**src/rtl/issue_ctrl.sv**
```systemverilog
// Issue controller: scoreboard-based RAW/WAW hazard detection between decode and execute,
// with an in-flight write cap, a registered execute slot and a stall-cycle counter.
module issue_ctrl #(
    parameter int MAX_INFLIGHT = 4
) (
    input  logic        clk,
    input  logic        reset,
    input  logic        flush,
    input  logic        id_valid,
    output logic        id_ready,
    input  logic [4:0]  rs1,
    input  logic [4:0]  rs2,
    input  logic        uses_rs1,
    input  logic        uses_rs2,
    input  logic [4:0]  rd,
    input  logic        rd_write,
    output logic        ex_valid,
    input  logic        ex_ready,
    output logic [4:0]  ex_rd,
    output logic        ex_rd_write,
    input  logic        wb_valid,
    input  logic [4:0]  wb_rd,
    output logic [31:0] busy,
    output logic [31:0] stall_cycles
);

    localparam logic [3:0] MAX_CNT = 4'(MAX_INFLIGHT);

    logic [31:0] busy_q;
    logic [3:0]  inflight_q;
    logic        ex_valid_q;
    logic [4:0]  ex_rd_q;
    logic        ex_rd_write_q;
    logic [31:0] stall_q;

    logic        slot_free;
    logic        rd_tracked;
    logic        hazard;
    logic        full;
    logic        issue;
    logic        set_busy;
    logic        retire;
    logic [31:0] busy_next;
    logic [3:0]  inflight_next;

    // Hazards look only at registered busy bits, so a writeback never bypasses into issue.
    always_comb begin
        slot_free  = !ex_valid_q || ex_ready;
        rd_tracked = rd_write && (rd != 5'd0);
        hazard     = (uses_rs1 && (rs1 != 5'd0) && busy_q[rs1])
                  || (uses_rs2 && (rs2 != 5'd0) && busy_q[rs2])
                  || (rd_tracked && busy_q[rd]);
        full       = rd_tracked && (inflight_q == MAX_CNT);
        issue      = !reset && id_valid && slot_free && !hazard && !full && !flush;
        set_busy   = issue && rd_tracked;
        retire     = wb_valid && (wb_rd != 5'd0) && busy_q[wb_rd];

        busy_next     = busy_q;
        inflight_next = inflight_q;
        if (set_busy) begin
            busy_next = busy_next | (32'd1 << rd);
        end
        if (retire) begin
            busy_next = busy_next & ~(32'd1 << wb_rd);
        end
        case ({set_busy, retire})
            2'b10:   inflight_next = inflight_q + 4'd1;
            2'b01:   inflight_next = inflight_q - 4'd1;
            default: inflight_next = inflight_q;
        endcase
    end

    // Flush discards tracking and the held slot but keeps the stall count.
    always_ff @(posedge clk) begin
        if (reset) begin
            busy_q        <= 32'd0;
            inflight_q    <= 4'd0;
            ex_valid_q    <= 1'b0;
            ex_rd_q       <= 5'd0;
            ex_rd_write_q <= 1'b0;
            stall_q       <= 32'd0;
        end else if (flush) begin
            busy_q     <= 32'd0;
            inflight_q <= 4'd0;
            ex_valid_q <= 1'b0;
        end else begin
            busy_q     <= busy_next;
            inflight_q <= inflight_next;
            if (issue) begin
                ex_valid_q    <= 1'b1;
                ex_rd_q       <= rd;
                ex_rd_write_q <= rd_write;
            end else if (ex_ready) begin
                ex_valid_q <= 1'b0;
            end
            if (id_valid && !issue) begin
                stall_q <= stall_q + 32'd1;
            end
        end
    end

    assign id_ready     = issue;
    assign ex_valid     = ex_valid_q;
    assign ex_rd        = ex_rd_q;
    assign ex_rd_write  = ex_rd_write_q;
    assign busy         = busy_q;
    assign stall_cycles = stall_q;

endmodule

```
**config.mk**
```make
export PLATFORM = asap7
export DESIGN_NAME = issue_ctrl
export DESIGN_NICKNAME = d
export VERILOG_FILES = /design/src/rtl/issue_ctrl.sv
export SDC_FILE = /design/constraint.sdc
export NUM_CORES = 1
export LEC_CHECK = 0
export BUFFER_PORTS_ARGS = -buffer_cell BUFx4_ASAP7_75t_R
export CAP_MARGIN = 10
export CORE_UTILIZATION = 43
export CORNER = BC
export CTS_CLUSTER_SIZE = 24
export DETAILED_ROUTE_END_ITERATION = 10
export GPL_ROUTABILITY_DRIVEN = 1
export PLACE_DENSITY = 0.65
export SYNTH_ARGS = -nofsm -noshare
export SYNTH_HDL_FRONTEND = slang
export SYNTH_SLANG_ARGS = --single-unit
```
**constraint.sdc**
```tcl
# times in ps, capacitances in fF
create_clock -name clk -period 394 [get_ports clk]
set_input_delay 19.7 -clock clk [delete_from_list [all_inputs] [get_ports clk]]
set_output_delay 19.7 -clock clk [all_outputs]
set_load 2 [all_outputs]
```
==> results of run 1 <==
## power groups by stage
stage	Clock (uW)	Sequential (uW)	Combinational, uW
2_1_floorplan	0	297	90.2
6_report	225	286	110
5_1_grt	234	286	114
4_1_cts	225	286	109
3_5_place_dp	0	297	108
3_3_place_gp	0	297	107
## logic make-up (layout without fill, tap and decap cells)
kind of cell               count (synthesis)  count (layout)  synth area share
and+or+nand+nor                          232             232             0.274
other                                      1               1          0.000558
buffers and inverters                    149             232             0.110
AOI/OAI and AO/OA                        204             204             0.329
adders and majority gates                  1               1           0.00260
DFF                                       74              74             0.275
xor gates and xnor gates                   4               4           0.00818
## routing by layer
metal,share of wire,vias to the layer above,track usage,wire length (um)
M1,-,2529,-,-
M3,0.48,496,0.201,1020
M5,0.033,2,0.0275,70
M2,0.38,3615,0.241,793
M4,0.11,88,0.0343,225
M6,0,0,0,0
M7,0,-,0,0
## registers in the layout (all words and copies together) (netlist names)
signal / count
inflight_q: 4
busy: 31
ex_valid: 1
ex_rd_write: 1
stall_cycles: 32
ex_rd: 5
## worst max-delay path by stage
| stage | cells past startpoint | end | startpoint |
|---|---|---|---|
| 6_report | 10 | id_ready | busy[7] |
| 5_1_grt | 10 | id_ready | busy[7] |
| 4_1_cts | 10 | id_ready | busy[7] |
| 3_5_place_dp | 14 | inflight_q[2] | wb_rd[1] |
| 3_3_place_gp | 13 | inflight_q[2] | busy[7] |
| 2_1_floorplan | 13 | inflight_q[2] | busy[6] |
## metrics by stage
stage,instance area [um^2],power (uW),util,hold slack [ps],instances
after floorplan,78.4,387,-,27.4,665
after global placement,87.9,405,0.494,39.0,826
after detailed placement,87.9,405,0.494,39.4,826
after CTS,90.5,621,0.508,2.93,846
after global routing,90.5,634,0.508,1.62,846
final,90.5,621,0.508,4.81,846
## worst reg2reg max path, stage delays in order (launching register included)
cell,delay (ps)
DFFHQNx1,51
INVx1,22
OA211x2,27
OR4x1,25
OA211x2,25
OA211x2,33
NOR2x1,18
AO21x1,22
INVx1,12
FAx1,21
OA21x2,21
OAI21x1,10
AOI21x1,11
OA21x2,16
## final cells by class
class,instances,area (um^2),area share
multi-input cells,441,48.2,0.533
inverters,110,4.91,0.0543
repair buffers,107,10.7,0.119
clock inverters,4,0.569,0.00629
tie cells,1,0.0437,0.000484
flip-flops and latches,74,21.6,0.239
clock buffers,11,1.59,0.0176
well taps,98,2.86,0.0316
## what timing repair did
item                                   in CTS  in global routing
hold buffers                                5                  0
endpoints found under the hold margin       7                  0
gates resized for setup                     0                  0
## cell usage in the layout (no fill, tap or decap), types with 11 or more instances in the layout
cell and instances:
DFFHQNx1 74, OR3x1 53, INVx1 105, OA21x2 36, NOR2x1 21, BUFx4 108, OR5x1 11, AND3x1 35
NAND2x1 44, OAI21x1 12, AO21x1 38, OR4x1 14, AOI221x1 27, AND2x2 24, OA211x2 57
==> results_dict.tcl, run 1 <==
set metrics [dict create \
    p_comb_frac 0.178 \
    clock-root-buffer "BUFx4" \
    syn-cell-area_um2 78.4 \
    cts.path.max_buffers 2 \
    worstHoldPathType "in -> reg" \
    hold_end "ex_rd_write" \
    num_rows 49 \
    hold_path_startpoint "rd_write" \
    fmax_mhz 2830 \
    ys_warn_count 1 \
    synthTopCellsByArea "DFFHQNx1 28%, OA211x2 8.5%, AOI221x1 7.0%" \
    worst_slew_pin_slew_ps 177 \
    critical_path_required_ps 374 \
    hold_path_depth 3 \
    fin_ws_ps 41.1 \
    synth.avg_cell_area_um2 0.118 \
    finalCritPeriodShare 0.896 \
    grt_max_degree 36 \
    cpPeakStageDelay_ps 61 \
    critPathSlowestCell "DFFHQNx1" \
    die_x_um 15.5 \
    yosysMostFrequentCell "INVx1" \
    rsz0062_at_grt "false" \
    critPathTopFamily "compound AO/OA/AOI/OAI gates" \
    drv_slew 0 \
    path_cells "NAND2x1 -> OA211x2 -> OR3x1 -> AO32x1 -> OA211x2 -> AOI211x1 -> BUFx3 -> NAND2x2 -> INVx4 -> BUFx4" \
    gp_congestion 0.599 \
    clk_latency_ps 49 \
    internal-power_uw 444 \
    die_h_um 15.5 \
    path_buf_inv 3 \
    finalSetupViolations 0 \
    cts_sinks 74 \
    ff2ff_setup_slack_ps 74 \
    worst-path-max-fanout 17 \
    netlist_instances 665 \
    antenna_left 0 \
    ys_ff_latch 74 \
    slew_headroom 0.446 \
    grt_overflow 0 \
    antenna_cells 0 \
    syn_nets 695 \
    drc 0 \
    via_per_inst 7.96 \
    area_growth_pct 15.3 \
    netlist_top_cells_count "105 x INVx1, 74 x DFFHQNx1, 57 x OA211x2" \
    io_pins 101 \
    post-place-ws_ps 71.6 \
    crit_top_cell "OA211x2" \
    grt_use_total 0.104 \
    hold_viol 0 \
    swShare 0.286 \
    final.setup.tns_ps 0 \
    fill_cells 997 \
    status "complete, no violations" \
    async_reset_ff_frac 0 \
    cts_made_buffers 9 \
    grt_pass1_wl_um 3180 \
    p_leak_uw 0.0575 \
    ir_drop_uv 2670 \
    worstSetupStartpointType "flop" \
    synth_largest_area_cell "DFFHQNx1" \
    arrival_ps 333 \
    dieArea_um2 240 \
    reg2reg_depth 13 \
    finClkSkew_ps 3.87 \
    reg2reg_from "busy[4]" \
    wl_um 2110 \
    synthFlopType "DFFHQNx1" \
    synth-seq-area-share 0.275 \
    htreeDepth 3 \
    synth_top_area_frac 0.275 \
    drt-pass1-iter-count 4 \
    r2r_end "inflight_q[2]" \
    dp_hpwl_um 1570 \
    ys_types 41 \
    final_layout_size_suffix_gt1_frac 0.361 \
    path_clk_slew_ps 20 \
    p_seq_frac 0.461 \
    p_sw_uw 177 \
    core_um2 178 \
    dr_total_vias 6730 \
    initial_core_util 0.441 \
    drtIter0Drc 240 \
    grt_pass1_vias 6006 \
    cp-end-kind "primary output" \
    cts_setup_buffers 0 \
    post_drt_wl_per_cell_um 2.49 \
    critPathKind "reg -> out" \
    period_minus_slack_ps 353 \
    cts_tree "built" \
    drv_cap 0 \
    clock_power_share 0.362 \
    portBuffers 99 \
    nets 774 \
    power_density_nw_per_um2 6870 \
]
(Power assumes the default switching activity.)
==> run 2: changes to the inputs <==
--- a/config.mk
+++ b/config.mk
@@ -12,7 +12,7 @@
 export CTS_CLUSTER_SIZE = 24
 export DETAILED_ROUTE_END_ITERATION = 10
 export GPL_ROUTABILITY_DRIVEN = 1
-export PLACE_DENSITY = 0.65
+export PLACE_DENSITY = 0.74
 export SYNTH_ARGS = -nofsm -noshare
 export SYNTH_HDL_FRONTEND = slang
 export SYNTH_SLANG_ARGS = --single-unit
==> run 2 against run 1 <==
First-iteration DRC count fell by 5.8%. Clock power rose by 19%. Register-to-register slack got worse by 5 ps.
==> results_dict.tcl, run 2 (same netlist as run 1, synthesis figures left out) <==
set metrics [dict create \
    p_seq_frac 0.431 \
    core_um2 178 \
    portBuffers 99 \
    cts_made_buffers 9 \
    largest_reg_flops 32 \
    p_leak_uw 0.0580 \
    final_cell_mix "108 x BUFx4, 105 x INVx1, 74 x DFFHQNx1" \
    cts_setup_buffers 0 \
    worst-path-max-fanout 17 \
    area_growth_pct 15.6 \
    dp_hpwl_um 1560 \
    critical_path_required_ps 374 \
    drv_slew 0 \
    gp_congestion 0.619 \
    antenna_left 0 \
    reg2reg_depth 9 \
    final_common_cell "BUFx4" \
    path_clk_slew_ps 20 \
    dr_total_vias 6834 \
    hold_viol 0 \
    clock_power_share 0.403 \
    drv_cap 0 \
    power_density_nw_per_um2 7320 \
    stdcell_area_um2 90.7 \
    swShare 0.268 \
    dieArea_um2 240 \
    p_comb_frac 0.166 \
    initial_core_util 0.441 \
    antenna_cells 0 \
    critPathKind "reg -> out" \
    worstSetupStartpointType "flop" \
    status "complete, no violations" \
    final.setup.tns_ps 0 \
    final_layout_size_suffix_gt1_frac 0.361 \
    worst_slew_pin_slew_ps 169 \
    cts_tree "built" \
    cts_sinks 74 \
    rsz0062_at_grt "false" \
    clk_latency_ps 49 \
    cts.path.max_buffers 2 \
    io_pins 101 \
    worstHoldPathType "in -> reg" \
    internal-power_uw 486 \
    grt_pass1_wl_um 3230 \
    nets 773 \
    grt_pass1_vias 6284 \
    slew_headroom 0.472 \
    clock-root-buffer "BUFx4" \
    grt_overflow 0 \
    ir_drop_uv 2760 \
    dpl-instance-area_um2 87.8 \
    drt-pass1-iter-count 5 \
    hold_path_depth 3 \
    fill_cells 932 \
    p_sw_uw 178 \
    htreeDepth 3 \
    dp.cells 825 \
    fmax_mhz 2820 \
    arrival_ps 335 \
    drc 0 \
    finalCritPeriodShare 0.900 \
    finClkSkew_ps 3.77 \
    drtIter0Drc 226 \
    die_x_um 15.5 \
    grt_max_degree 36 \
    utilization 0.510 \
    layoutNonFillerInstCount 846 \
    holdWs_ps 4.06 \
    post_drt_wl_per_cell_um 2.47 \
    finalSetupViolations 0 \
    num_rows 49 \
    cp-end-kind "primary output" \
    wl_um 2090 \
    grt_use_total 0.103 \
    via_per_inst 8.08 \
    period_minus_slack_ps 354 \
    die_h_um 15.5 \
]
run 2: cell types whose count changed in the layout (fill, tap and decap cells not counted):
cell          before  now
CKINVDCx5p33       1    0
BUFx24             1    2
BUFx4f             0    2
INVx3              2    0
INVx6              0    1
BUFx3              3    2
run 2: power groups by stage:
stage,registers [uW],clock network [uW],logic [uW]
after floorplan,297,0,90.2
after global placement,297,0,106
after detailed placement,297,0,107
after CTS,286,269,109
after global routing,286,277,114
final,286,268,110
run 2: worst paths after layout:
path	from	endpoint	slack, ps
worst max-delay path	busy[4]	id_ready	40
worst min-delay path	rd_write	ex_rd_write	4
worst max register to register	busy[25]	stall_cycles[19]	69
worst min register to register	busy[28]	busy[28]	40
run 2: worst max-delay path: stages (launching register included):
cell	delay, ps
DFFHQNx1	51
INVx1	21
OA211x2	26
OR3x1	20
AO32x1	21
OA211x2	26
AOI211x1	28
BUFx3	26
NAND2x2	15
INVx4	20
BUFx4	25
run 2: timing repair:
action,in CTS,in global routing
hold endpoints to repair,7,0
resized for setup,0,0
hold buffers,5,0
run 2: metrics by stage:
| step | power [uW] | worst slack [ps] |
|---|---|---|
| floorplan | 387 | 79.2 |
| global placement | 404 | 70.3 |
| detailed placement | 405 | 63.6 |
| CTS | 664 | 42.5 |
| global route | 677 | 29.3 |
| finish | 664 | 39.5 |
run 2: area by class of cell:
cell class / count / area, um^2 / area share
tie cells: 1 / 0.0437 / 0.000482
repair buffers: 106 / 10.6 / 0.117
well taps: 98 / 2.86 / 0.0315
inverters: 110 / 4.91 / 0.0542
multi-input cells: 441 / 48.2 / 0.531
clock inverters: 2 / 0.219 / 0.00241
flip-flops and latches: 74 / 21.6 / 0.238
clock buffers: 14 / 2.26 / 0.0249
run 2: metal layers:
metal	part of all wire	GRT usage	wire length, um
M7	0.0014	0.00236	3
M6	0	0.000525	0
M5	0.046	0.0348	97
M4	0.11	0.0284	235
M3	0.49	0.208	1030
M2	0.35	0.228	728
